**src/rtl/mcycle_core.sv**
```systemverilog
// Multi-cycle 16-bit-encoded core: FETCH/DECODE/EXEC/MEM/WB over req/ack instruction and data memories.
// Define MCYC_TRACE_EN to add retirement trace outputs (trace_pc/wen/waddr/wdata).
module mcycle_core #(
  parameter int unsigned DATA_W = 16,
  parameter int unsigned ADDR_W = 16,
  parameter int unsigned NREG   = 8
) (
  input  logic              clk,
  input  logic              reset,
  input  logic              run,
  output logic              imem_req,
  output logic [ADDR_W-1:0] imem_addr,
  input  logic              imem_ack,
  input  logic [15:0]       imem_rdata,
  output logic              dmem_req,
  output logic              dmem_we,
  output logic [ADDR_W-1:0] dmem_addr,
  output logic [DATA_W-1:0] dmem_wdata,
  input  logic              dmem_ack,
  input  logic [DATA_W-1:0] dmem_rdata,
  output logic              instr_done,
`ifdef MCYC_TRACE_EN
  output logic [ADDR_W-1:0] trace_pc,
  output logic              trace_wen,
  output logic [2:0]        trace_waddr,
  output logic [DATA_W-1:0] trace_wdata,
`endif
  output logic [ADDR_W-1:0] pc
);

  typedef enum logic [2:0] {StIdle, StFetch, StDecode, StExec, StMem, StWb} state_e;

  state_e            state_q;
  logic [ADDR_W-1:0] pc_q;
  logic [15:0]       ir_q;
  logic [DATA_W-1:0] a_q, b_q, alu_q;
  logic [DATA_W-1:0] rf_q [NREG];
  logic              imem_req_q, dmem_req_q, dmem_we_q, done_q;
  logic [ADDR_W-1:0] dmem_addr_q;
  logic [DATA_W-1:0] dmem_wdata_q;

  logic [1:0]        op;
  logic [2:0]        rs, rt, rd;
  logic [4:0]        funct;
  logic [DATA_W-1:0] imm_ext;
  logic              legal_r;

  assign op      = ir_q[15:14];
  assign rs      = ir_q[13:11];
  assign rt      = ir_q[10:8];
  assign rd      = ir_q[7:5];
  assign funct   = ir_q[4:0];
  assign imm_ext = {{(DATA_W-8){ir_q[7]}}, ir_q[7:0]};
  assign legal_r = (funct < 5'd5);

  assign imem_req   = imem_req_q;
  assign imem_addr  = pc_q;
  assign dmem_req   = dmem_req_q;
  assign dmem_we    = dmem_we_q;
  assign dmem_addr  = dmem_addr_q;
  assign dmem_wdata = dmem_wdata_q;
  assign instr_done = done_q;
  assign pc         = pc_q;

  logic [DATA_W-1:0] alu_res;

  always_comb begin
    alu_res = '0;
    unique case (op)
      2'b00: begin
        case (funct)
          5'd0:    alu_res = a_q + b_q;
          5'd1:    alu_res = a_q - b_q;
          5'd2:    alu_res = a_q & b_q;
          5'd3:    alu_res = a_q | b_q;
          5'd4:    alu_res = {{(DATA_W-1){1'b0}}, ($signed(a_q) < $signed(b_q))};
          default: alu_res = '0;
        endcase
      end
      2'b01, 2'b10: alu_res = a_q + imm_ext;
      2'b11:        alu_res = '0;
    endcase
  end

  // Retirement happens in whichever state is last for the opcode.
  logic              retire;
  logic [ADDR_W-1:0] next_pc;
  logic              rf_we;
  logic [2:0]        rf_waddr;
  logic [DATA_W-1:0] rf_wdata;

  always_comb begin
    retire   = 1'b0;
    next_pc  = pc_q + ADDR_W'(1);
    rf_we    = 1'b0;
    rf_waddr = rd;
    rf_wdata = alu_q;
    if (op == 2'b11 && a_q == b_q) next_pc = pc_q + ADDR_W'(1) + imm_ext[ADDR_W-1:0];
    case (state_q)
      StExec: retire = (op == 2'b11);
      StMem:  retire = (op == 2'b10) && dmem_req_q && dmem_ack;
      StWb: begin
        retire = 1'b1;
        if (op == 2'b01) begin
          rf_waddr = rt;
          rf_we    = (rt != 3'd0);
        end else if (op == 2'b00) begin
          rf_we = legal_r && (rd != 3'd0);
        end
      end
      default: ;
    endcase
  end

  always_ff @(posedge clk or posedge reset) begin
    if (reset) begin
      state_q      <= StIdle;
      pc_q         <= '0;
      ir_q         <= '0;
      a_q          <= '0;
      b_q          <= '0;
      alu_q        <= '0;
      imem_req_q   <= 1'b0;
      dmem_req_q   <= 1'b0;
      dmem_we_q    <= 1'b0;
      dmem_addr_q  <= '0;
      dmem_wdata_q <= '0;
      done_q       <= 1'b0;
      for (int unsigned i = 0; i < NREG; i++) rf_q[i] <= '0;
    end else begin
      done_q <= retire;
      if (rf_we) rf_q[rf_waddr] <= rf_wdata;
      case (state_q)
        StIdle: begin
          if (run) begin
            state_q    <= StFetch;
            imem_req_q <= 1'b1;
          end
        end
        StFetch: begin
          if (imem_req_q && imem_ack) begin
            ir_q       <= imem_rdata;
            imem_req_q <= 1'b0;
            state_q    <= StDecode;
          end
        end
        StDecode: begin
          a_q     <= rf_q[rs];
          b_q     <= rf_q[rt];
          state_q <= StExec;
        end
        StExec: begin
          alu_q <= alu_res;
          if (op == 2'b00) begin
            state_q <= StWb;
          end else if (op != 2'b11) begin
            state_q     <= StMem;
            dmem_req_q  <= 1'b1;
            dmem_we_q   <= (op == 2'b10);
            dmem_addr_q <= alu_res[ADDR_W-1:0];
            if (op == 2'b10) dmem_wdata_q <= b_q;
          end
        end
        StMem: begin
          if (dmem_req_q && dmem_ack) begin
            dmem_req_q <= 1'b0;
            dmem_we_q  <= 1'b0;
            if (op == 2'b01) begin
              alu_q   <= dmem_rdata;
              state_q <= StWb;
            end
          end
        end
        default: ;
      endcase
      // Placed last so the boundary decision overrides the per-state transition.
      if (retire) begin
        pc_q <= next_pc;
        if (run) begin
          state_q    <= StFetch;
          imem_req_q <= 1'b1;
        end else begin
          state_q <= StIdle;
        end
      end
    end
  end

`ifdef MCYC_TRACE_EN
  logic [ADDR_W-1:0] trace_pc_q;
  logic              trace_wen_q;
  logic [2:0]        trace_waddr_q;
  logic [DATA_W-1:0] trace_wdata_q;

  assign trace_pc    = trace_pc_q;
  assign trace_wen   = trace_wen_q;
  assign trace_waddr = trace_waddr_q;
  assign trace_wdata = trace_wdata_q;

  always_ff @(posedge clk or posedge reset) begin
    if (reset) begin
      trace_pc_q    <= '0;
      trace_wen_q   <= 1'b0;
      trace_waddr_q <= '0;
      trace_wdata_q <= '0;
    end else begin
      trace_wen_q <= retire && rf_we;
      if (retire) begin
        trace_pc_q    <= pc_q;
        trace_waddr_q <= rf_waddr;
        trace_wdata_q <= rf_wdata;
      end
    end
  end
`endif

endmodule

```
**config.mk**
```make
export PLATFORM = ihp-sg13g2
export DESIGN_NAME = mcycle_core
export DESIGN_NICKNAME = d
export VERILOG_FILES = /design/src/rtl/mcycle_core.sv
export SDC_FILE = /design/constraint.sdc
export NUM_CORES = 1
export LEC_CHECK = 0
export BUFFER_PORTS_ARGS = -buffer_cell sg13g2_buf_4
export CAP_MARGIN = 20
export CORE_MARGIN = 20
export CORE_UTILIZATION = 35
export CTS_BUF_LIST = sg13g2_buf_16
export DETAILED_ROUTE_END_ITERATION = 8
export GPL_TIMING_DRIVEN = 0
export HOLD_SLACK_MARGIN = 0.02
export SLEW_MARGIN = 20
export SYNTH_ARGS = -nofsm -noshare
export SYNTH_HDL_FRONTEND = slang
export SYNTH_SLANG_ARGS = --single-unit
```
**constraint.sdc**
```tcl
create_clock -name clk -period 4.3 [get_ports clk]
set_input_delay 0.215 -clock clk [delete_from_list [all_inputs] [get_ports clk]]
set_output_delay 0.215 -clock clk [all_outputs]
set_load 0.005 [all_outputs]
```
==> results.json, run 1 <==
{
  "final.period_utilization_pct": 66.1,
  "slowest_stage": "nor4_1",
  "rsz0062_at_grt": "no",
  "cts_buffers": 38,
  "syn_area_per_cell_um2": 16.1,
  "route.final.wire_length_um": 72000,
  "syn2layout_area_growth_pct": 16.1,
  "rrSetupSlack_ns": 1.46,
  "synth_compound_area_share_pct": 14.2,
  "drt_iter0_drc": 980,
  "use_metal3_pct": 14.9,
  "die_area_mm2": 0.102,
  "grt_antenna_before_repair": 0,
  "synth_seq_cells": 231,
  "setup_tns_ns": 0,
  "final_cell_mix": "294 x buf_1, 231 x dfrbpq_1, 179 x mux2_1, 166 x nand2_1, 162 x o21ai_1",
  "post_drt_wl_per_cell_um": 36.1,
  "synth_cell_types": 38,
  "dr_total_vias": 13861,
  "synth_comb_area_leader": "simple AND/OR/NAND/NOR gates",
  "cap_violations": 0,
  "nNetsFinal": 2028,
  "postCtsSetupBuffers": 0,
  "cts_sinks": 231,
  "numPlacedInstances": 1951,
  "fin_crit_ns": 2.84,
  "grt_pass1_vias": 13909,
  "synthXorXnorAreaFrac_pct": 3.54,
  "status": "complete, no violations",
  "yosysWarningCount": 1,
  "postCtsHoldBufs": 0,
  "grt_pass1_wl_um": 106000,
  "num_tap_cells": 0,
  "fp.dieH_um": 320,
  "critPathLaunchType": "flip-flop",
  "min_to": "ir_q[3]$_DFFE_PP0P_",
  "power_density_mw_per_mm2": 370,
  "p_leak_uw": 3.02,
  "r2r_start": "b_q[13]$_DFFE_PP0P_",
  "worstPathMaxFanout": 8,
  "yosys.area_share.simple_pct": 16.6,
  "final_common_cell": "buf_1",
  "crit_path_frequent_cell": "buf_1",
  "drc": 0,
  "crit_path_start": "b_q[13]$_DFFE_PP0P_",
  "postSynthCellCount": 1703,
  "top_usage_layer": "Metal2",
  "p_total_uw": 11800,
  "ys_seq_area_share_pct": 41.2,
  "yosys-top-cells-area": "dfrbpq_1 41%, mux2_1 12%, o21ai_1 5.4%",
  "io_buffers": 104,
  "yosysTopAreaCellShare_pct": 41.2,
  "synth.area.mux_share_pct": 16.4,
  "fin_skew_ns": 0.00789,
  "drtAntennaViolNets": 0,
  "cts_resized": 0,
  "h-tree-depth": 3,
  "maxSlewHeadroom_pct": 81.5,
  "die_w_um": 320,
  "first_pass_iters": 4,
  "setup_viol": 0,
  "tritoncts": "done",
  "irDropWorstVdd_mv": 8.23,
  "worst_slew_pin_slew_ns": 0.465,
  "grt_max_degree": 9,
  "syn-cell-area_mm2": 0.0274,
  "fin_cells": 1993,
  "path_cells": "buf_2 -> buf_1 -> nor2b_1 -> buf_1 -> or2_1 -> buf_1 -> or4_1 -> nor4_1 -> buf_2 -> buf_4 -> buf_1 -> buf_2 -> buf_1 -> nand4_1 -> a21oi_1 -> xor2_1",
  "start_util_pct": 35.5,
  "drv_fanout": 0,
  "holdCritPathClass": "input port to flip-flop",
  "critPathMaxStageDelay_ns": 0.39,
  "hpwl_um": 58400,
  "fmax_ghz": 0.352,
  "gp_congestion": 0.517,
  "worstPathArrival_ns": 2.98,
  "clock_path_buffers": 3,
  "worstSetupPathType": "flip-flop to flip-flop",
  "vias_per_cell": 6.95,
  "core_area_mm2": 0.0772,
  "critPathRequiredTime_ns": 4.44,
  "grtUsageTotal_pct": 9.01,
  "clkTransAtPathRegs_ns": 0.02,
  "ios": 105,
  "insertion_delay_ns": 0.26,
  "cp-end-kind": "flip-flop",
  "synth_top_cell_by_area": "dfrbpq_1",
  "drive_above_1_share_pct": 11.7,
  "rows": 73,
  "drv_slew": 0,
  "finalHoldViolCount": 0,
  "diodes": 0,
  "hold_depth": 3,
  "cts_root_buf": "buf_16",
  "grt_use_metal2_pct": 20.7,
  "syn_nets": 1740,
  "holdCritStartpoint": "imem_rdata[3]",
  "fin_hold_ws_ns": 0.121,
  "r2r_end": "imem_addr[8]$_DFFE_PP0P_",
  "metal4_usage_pct": 1.08,
  "r2r_cells": 16,
  "grt_overflow": 0
}
==> per-stage QoR <==
stage,setup slack (ns),instance area [µm²],utilization (%)
after floorplan,1.90,27400,-
after global placement,0.981,29000,37.5
after detailed placement,1.52,30000,38.9
after CTS,1.51,31900,41.3
after global routing,1.30,31900,41.3
final,1.46,31900,41.3
==> report_power, final <==
group,switching (µW),internal [µW]
Combinational,3010,2430
Sequential,285,3980
Clock,685,1390
==> flip-flops by register name, summed over array words and instances (netlist names) <==
name / flops
rf_q: 112
a_q: 16
alu_q: 16
b_q: 16
dmem_addr: 16
dmem_wdata: 16
imem_addr: 16
ir_q: 16
state_q: 3
dmem_req: 1
dmem_we: 1
imem_req: 1
instr_done: 1
==> kinds of logic (layout without fill, tap and decap cells) <==
kind of cell / Yosys count / after routing
simple gates: 537 / 537
compound gates: 389 / 389
mux: 213 / 213
flops: 231 / 231
buf+inv: 266 / 556
xor+xnor: 67 / 67
==> final cells by class <==
type	count	area (µm²)
Buffer	223	1950
Clock buffer	41	1860
Clock inverter	1	5.44
Fill cell	4754	45400
Inverter	43	238
Multi-Input combinational cell	1206	13900
Sequential cell	231	11300
Timing Repair Buffer	248	2550
==> synth_stat cells <==
master      n
nor2_1    142
or2_1      18
xnor2_1    46
buf_8       6
or4_1       7
nand3b_1    2
nor3_2      2
mux4_1     32
xor2_1     21
a21o_1     30
nor2_2      2
a21oi_2     2
mux2_1    179
and4_1      2
buf_2      46
nand2_2     1
a221oi_1   28
inv_1      42
a21oi_1   111
nor2b_2     1
nand3_1    35
nand2_1   166
dfrbpq_1  231
and2_1     26
and3_1     13
nor3_1     33
or3_1       7
mux2_2      2
nor4_2      4
nor2b_1    24
a22oi_1    56
nand4_1    13
inv_2       1
nor4_1     10
buf_1     150
nand2b_1   29
o21ai_1   162
buf_4      21
==> critical path: cells and delay by family, from the launching register on <==
kind,cells,cell delay [ns]
AO/OA/AOI/OAI,1,0.12
XOR/XNOR,1,0.11
buffers and inverters,9,1.34
flip-flops,1,0.17
AND/OR/NAND/NOR,5,0.97
==> layer usage <==
layer,share of wire [%],vias to the layer above,routed length (µm)
Metal3,46,569,33100
Metal1,-,6705,-
Metal4,6.8,13,4900
Metal5,0.036,-,26
Metal2,47,6574,33900
==> worst max path at each step <==
stage / endpoint / slack, ns / depth (start not counted)
finish: imem_addr[8]$_DFFE_PP0P_ / 1.46 / 16
global placement: imem_addr[2]$_DFFE_PP0P_ / 0.98 / 2
global route: imem_addr[8]$_DFFE_PP0P_ / 1.30 / 16
CTS: imem_addr[8]$_DFFE_PP0P_ / 1.51 / 16
floorplan: a_q[0]$_DFFE_PP0P_ / 1.90 / 1
detailed placement: imem_addr[8]$_DFFE_PP0P_ / 1.52 / 16
Power figures use the tool's default switching activity.
==> inputs of run 2 (changes only) <==
--- a/config.mk
+++ b/config.mk
@@ -5,6 +5,7 @@
 export SDC_FILE = /design/constraint.sdc
 export NUM_CORES = 1
 export LEC_CHECK = 0
+export ABC_AREA = 1
 export BUFFER_PORTS_ARGS = -buffer_cell sg13g2_buf_4
 export CAP_MARGIN = 20
 export CORE_MARGIN = 20
==> constraint.sdc (replaced) <==
create_clock -name clk -period 2.45 [get_ports clk]
set_input_delay 0.1225 -clock clk [delete_from_list [all_inputs] [get_ports clk]]
set_output_delay 0.1225 -clock clk [all_outputs]
set_load 0.005 [all_outputs]
==> run 2 against run 1 <==
Net effect: wire length grew 0.99%; synthesized area down 3.7%; synthesized cell count rose by 14%; design area decreased by 1.4%; largest cell class unchanged; via count increased by 7.9%; highest routed layer unchanged; final cell count is 15% higher; non-clock buffer count is 10 lower; count of clock-buffer cells in the layout stayed put.
==> results.json, run 2 <==
{
  "drv_slew": 0,
  "syn_nets": 1979,
  "synth.most_common_cell": "nand2_1",
  "drtAntennaViolNets": 0,
  "fin_skew_ns": 0.00813,
  "postSynthCellCount": 1942,
  "grt_antenna_before_repair": 0,
  "core_area_mm2": 0.0737,
  "hpwl_um": 59300,
  "yosysTopAreaCellShare_pct": 42.8,
  "start_util_pct": 35.9,
  "power_density_mw_per_mm2": 595,
  "fmax_ghz": 0.417,
  "grt_max_degree": 9,
  "setup_viol": 0,
  "pwr-share-comb_pct": 43.0,
  "fin_crit_ns": 2.40,
  "cp-end-kind": "flip-flop",
  "drt_iter0_drc": 928,
  "post-route-worst-setup-slack_ns": 0.0540,
  "synthXorXnorAreaFrac_pct": 2.36,
  "h-tree-depth": 3,
  "num_tap_cells": 0,
  "syn2layout_area_growth_pct": 19.0,
  "grtUsageTotal_pct": 9.33,
  "rsz0062_at_grt": "yes",
  "largest_register_ffs": 112,
  "tritoncts": "done",
  "critPathRequiredTime_ns": 2.58,
  "nNetsFinal": 2322,
  "fin_hold_ws_ns": 0.0654,
  "cts_buffers": 38,
  "drive_above_1_share_pct": 12.8,
  "pwr-share-clk_pct": 19.5,
  "drc": 0,
  "synth.area.mux_share_pct": 3.02,
  "top_register": "rf_q",
  "switchingPower_uw": 6620,
  "synth_comb_area_leader": "simple AND/OR/NAND/NOR gates",
  "clock_path_buffers": 3,
  "synth_compound_area_share_pct": 18.2,
  "pwr-share-seq_pct": 37.5,
  "synthFlopType": "dfrbpq_1",
  "clkTransAtPathRegs_ns": 0.02,
  "worstPathArrival_ns": 2.53,
  "insertion_delay_ns": 0.26,
  "critPathMaxStageDelay_ns": 0.28,
  "final_cell_mix": "315 x o21ai_1, 314 x buf_1, 313 x nand2_1, 228 x dfrbpq_1, 203 x inv_1",
  "cts_root_buf": "buf_16",
  "yosys-top-cells-area": "dfrbpq_1 43%, o21ai_1 11%, nand2_1 9.0%",
  "grt_pass1_vias": 14368,
  "syn_area_per_cell_um2": 13.6,
  "p_leak_uw": 2.83,
  "gp_congestion": 0.561,
  "first_pass_iters": 5,
  "post-place-ws_ns": 0.0451,
  "diodes": 0,
  "holdCritPathClass": "input port to flip-flop",
  "cap_violations": 0,
  "yosysWarningCount": 1,
  "cts_sinks": 231,
  "grt_pass1_wl_um": 107000,
  "maxSlewHeadroom_pct": 81.0,
  "dr_total_vias": 14958,
  "status": "complete, no violations",
  "die_area_mm2": 0.0991,
  "final_common_cell": "o21ai_1",
  "syn-cell-area_mm2": 0.0264,
  "worstPathMaxFanout": 6,
  "ys_seq_area_share_pct": 42.8,
  "finalHoldViolCount": 0,
  "vias_per_cell": 6.54,
  "synth_cell_types": 33,
  "worst_slew_pin_slew_ns": 0.476,
  "yosys.area_share.simple_pct": 22.7,
  "grt_overflow": 0,
  "route.final.wire_length_um": 72700,
  "synth_seq_cells": 231,
  "p_int_uw": 12100,
  "rows": 71,
  "power_switching_share_pct": 35.4,
  "final.period_utilization_pct": 97.8,
  "synth_common_cells": "328 x nand2_1, 315 x o21ai_1, 231 x dfrbpq_1",
  "fp.dieH_um": 315,
  "worstSetupPathType": "flip-flop to flip-flop",
  "io_buffers": 104,
  "critPathLaunchType": "flip-flop",
  "slowest_stage": "o21ai_1",
  "ios": 105,
  "post_drt_wl_per_cell_um": 31.8,
  "drv_fanout": 0,
  "crit_path_frequent_cell": "nand2_2",
  "irDropWorstVdd_mv": 18.5,
  "synth_top_cell_by_area": "dfrbpq_1",
  "die_w_um": 315
}
run 2: changes by cell type in the layout (fill, tap and decap cells not counted), sizes merged, moves of 19 or more:
cell,delta
a21o,-29
a21oi,+35
a221oi,-26
and2,-23
buf,-19
inv,+175
mux2,-137
mux4,-32
nand2,+216
nand3,+100
o21ai,+153
run 2: kinds of logic (layout without fill, tap and decap cells):
kind of cell    count (synthesis)  count (layout)
simple gates                  731             731
compound gates                517             517
buf+inv                       376             721
flops                         231             231
mux                            44              44
xor+xnor                       43              43
run 2: worst max-delay path, delay by kind of cell (launching register included):
| kind | cells | cell delay (ns) |
|---|---|---|
| AOI/OAI and AO/OA | 5 | 0.70 |
| buffers and inverters | 10 | 0.65 |
| DFF | 1 | 0.18 |
| and+or+nand+nor | 13 | 0.72 |
run 2: final timing paths:
path,slack [ns],to,start,cells after the start
max in group asynchronous,1.17,dmem_wdata[0]$_DFFE_PP0P_,reset,7
hold reg to reg,0.29,rf_q[28]$_DFFE_PP0P_,rf_q[28]$_DFFE_PP0P_,2
hold / removal,0.07,imem_req$_DFF_PP0_,run,3
setup reg to reg,0.05,alu_q[6]$_DFFE_PP0P_,a_q[1]$_DFFE_PP0P_,28
min in group asynchronous,0.50,dmem_addr[1]$_DFFE_PP0P_,reset,4
setup / recovery,0.05,alu_q[6]$_DFFE_PP0P_,a_q[1]$_DFFE_PP0P_,28
run 2: power groups by stage:
| stage | clock, µW | combinational (µW) | sequential [µW] |
|---|---|---|---|
| floorplan | 0 | 4990 | 6950 |
| global placement | 0 | 7150 | 7070 |
| detailed placement | 0 | 7580 | 7050 |
| CTS | 3660 | 7630 | 7010 |
| global route | 3810 | 8750 | 7090 |
| finish | 3660 | 8040 | 7020 |
run 2: layer usage:
| layer | vias up | wire [µm] | track usage, % |
|---|---|---|---|
| Metal5 | - | 177 | 0 |
| Metal4 | 22 | 5140 | 0.572 |
| Metal3 | 776 | 34300 | 16.1 |
| Metal2 | 6920 | 33100 | 21.1 |
| Metal1 | 7240 | - | - |
run 2: stage by stage:
stage	power [µW]	utilization [%]	setup TNS (ns)	area [µm²]	std cells
after global routing	19600	42.6	-0.321	31400	2287
after detailed placement	14600	39.2	0	28900	2178
final	18700	42.6	0	31400	2287
after floorplan	11900	-	0	26400	1942
after global placement	14200	37.9	-163.65	27900	2046
after CTS	18300	41.9	0	30900	2228
run 2: cell type report:
class / count / area [µm²]
Fill cell: 4571 / 42300
Clock buffer: 41 / 1860
Inverter: 218 / 1220
Timing Repair Buffer: 303 / 3040
Clock inverter: 1 / 5.44
Multi-Input combinational cell: 1335 / 12300
Buffer: 158 / 1660
Sequential cell: 231 / 11300
run 2: repair_timing:
action | in CTS | in global routing
hold endpoints to repair | 8 | 1
hold buffers | 8 | 1
resized for setup | 0 | 30
endpoints found under the setup margin | 0 | 21
setup buffers | 0 | 58
==> inputs of run 3 (changes only) <==
--- a/config.mk
+++ b/config.mk
@@ -6,14 +6,17 @@
 export NUM_CORES = 1
 export LEC_CHECK = 0
 export ABC_AREA = 1
+export ABC_CLOCK_PERIOD_IN_PS = 2450
 export BUFFER_PORTS_ARGS = -buffer_cell sg13g2_buf_4
 export CAP_MARGIN = 20
+export CORE_ASPECT_RATIO = 1.4
 export CORE_MARGIN = 20
 export CORE_UTILIZATION = 35
 export CTS_BUF_LIST = sg13g2_buf_16
 export DETAILED_ROUTE_END_ITERATION = 8
 export GPL_TIMING_DRIVEN = 0
 export HOLD_SLACK_MARGIN = 0.02
+export SETUP_SLACK_MARGIN = 0.3
 export SLEW_MARGIN = 20
 export SYNTH_ARGS = -nofsm -noshare
 export SYNTH_HDL_FRONTEND = slang
==> run 3 against run 2 <==
Net effect: the flow now finishes with violations (negative setup slack); via count is 12% higher; flip-flop and latch count is the same; clock power barely moved; critical path type unchanged.
==> results.json, run 3 (synthesis gave the netlist of run 2 again) <==
{
  "holdCritPathClass": "input port to flip-flop",
  "post_drt_wl_per_cell_um": 32.4,
  "drive_above_1_share_pct": 16.2,
  "rrSetupSlack_ns": -0.33,
  "drtAntennaViolNets": 0,
  "finalHoldViolCount": 0,
  "cap_violations": 0,
  "fin_crit_ns": 2.78,
  "rsz0062_at_grt": "yes",
  "top_register": "rf_q",
  "drv_fanout": 0,
  "worstPathArrival_ns": 2.93,
  "syn2layout_area_growth_pct": 28.6,
  "clkTransAtPathRegs_ns": 0.03,
  "irDropWorstVdd_mv": 25.0,
  "final_util_pct": 45.6,
  "drt_iter0_drc": 1489,
  "cts_root_buf": "buf_16",
  "cts_sinks": 231,
  "gp_congestion": 0.515,
  "rows": 85,
  "grtUsageTotal_pct": 10.3,
  "ios": 105,
  "p_leak_uw": 2.78,
  "final_cell_mix": "471 x buf_1, 315 x o21ai_1, 302 x nand2_1, 226 x dfrbpq_1, 203 x inv_1",
  "grt_overflow": 0,
  "fmax_ghz": 0.359,
  "power_density_mw_per_mm2": 625,
  "insertion_delay_ns": 0.27,
  "h-tree-depth": 3,
  "fp.dieH_um": 365,
  "grt_use_metal2_pct": 27.0,
  "grt_pass1_vias": 15313,
  "dr_total_vias": 16712,
  "worst_slew_pin_slew_ns": 0.334,
  "core_area_mm2": 0.0745,
  "critPathRequiredTime_ns": 2.60,
  "start_util_pct": 35.5,
  "critPathLaunchType": "flip-flop",
  "violations": "negative setup slack",
  "post-place-ws_ns": -0.0141,
  "vias_per_cell": 6.57,
  "hpwl_um": 60400,
  "use_metal3_pct": 12.8,
  "diodes": 0,
  "drc": 0,
  "drv_slew": 0,
  "fin_skew_ns": 0.00847,
  "nNetsFinal": 2577,
  "cp-end-kind": "flip-flop",
  "grt_pass1_wl_um": 115000,
  "grt_max_degree": 9,
  "critPathMaxStageDelay_ns": 0.19,
  "num_tap_cells": 0,
  "largest_register_ffs": 112,
  "cts_buffers": 38,
  "tritoncts": "done",
  "worstPathMaxFanout": 3,
  "io_buffers": 104,
  "slowest_stage": "dfrbpq_2",
  "status": "finished with violations",
  "fin_hold_ws_ns": 0.0612,
  "crit_path_frequent_cell": "buf_1",
  "worstSetupPathType": "flip-flop to flip-flop",
  "clock_path_buffers": 3,
  "top_usage_layer": "Metal2",
  "die_area_mm2": 0.0994,
  "metal4_usage_pct": 3.15,
  "route.final.wire_length_um": 82300,
  "setup_viol": 18,
  "post-route-worst-setup-slack_ns": -0.332,
  "final_common_cell": "buf_1",
  "maxSlewHeadroom_pct": 86.7,
  "final.period_utilization_pct": 114,
  "first_pass_iters": 5,
  "die_w_um": 272,
  "grt_antenna_before_repair": 0
}
[run 3: what timing repair did]
| item | 4_1_cts | 5_1_grt |
|---|---|---|
| gates cloned | 0 | 0 |
| endpoints found under the setup margin | 108 | 146 |
| hold buffers | 14 | 2 |
| endpoints found under the hold margin | 14 | 2 |
| setup buffers | 264 | 43 |
| pin swaps | 40 | 42 |
| resized for setup | 35 | 120 |
[run 3: through the flow]
| stage | power (µW) | instances | area [µm²] | setup TNS (ns) |
|---|---|---|---|---|
| 6_report | 21200 | 2542 | 34000 | -3.24 |
| 5_1_grt | 22100 | 2542 | 34000 | -5.87 |
| 4_1_cts | 19700 | 2497 | 33100 | 0 |
| 3_5_place_dp | 14700 | 2177 | 28900 | -0.0141 |
| 3_3_place_gp | 14300 | 2046 | 27900 | 0 |
| 2_1_floorplan | 11900 | 1942 | 26400 | 0 |
[run 3: power by group]
group	internal, µW	switching, µW
clock network	2440	1220
registers	6590	436
logic	4500	6030
[run 3: worst max-delay path, delay by kind of cell, from the launching register on]
kind / cells / cell delay, ns
buffers and inverters: 25 / 1.78
AOI/OAI and AO/OA: 2 / 0.21
and+or+nand+nor: 2 / 0.21
DFF: 1 / 0.19
xor gates and xnor gates: 1 / 0.15
muxes: 1 / 0.11
[run 3: final timing paths]
path                                            end  cells after the start                  from
max                        dmem_addr[2]$_DFFE_PP0P_                     31    a_q[1]$_DFFE_PP0P_
min                             ir_q[8]$_DFFE_PP0P_                      3         imem_rdata[8]
max reg2reg                dmem_addr[2]$_DFFE_PP0P_                     31    a_q[1]$_DFFE_PP0P_
min reg2reg                    rf_q[78]$_DFFE_PP0P_                      2  rf_q[78]$_DFFE_PP0P_
max in group asynchronous  dmem_addr[1]$_DFFE_PP0P_                      8                 reset
min in group asynchronous      rf_q[77]$_DFFE_PP0P_                      4                 reset
[run 3: layout make-up]
class                           instances  area (µm²)
Multi-Input combinational cell       1335       12400
Buffer                                158        1660
Sequential cell                       231       11300
Fill cell                            4385       40500
Clock buffer                           41        1860
Inverter                              218        1230
Timing Repair Buffer                  558        5450
Clock inverter                          1        5.44
[run 3: metal layers]
layer	vias to the layer above	part of all wire, %	wire length [µm]
Metal3	1270	35	29000
Metal1	7751	-	-
Metal2	7617	49	40600
Metal4	74	15	12400
Metal5	-	0.31	253
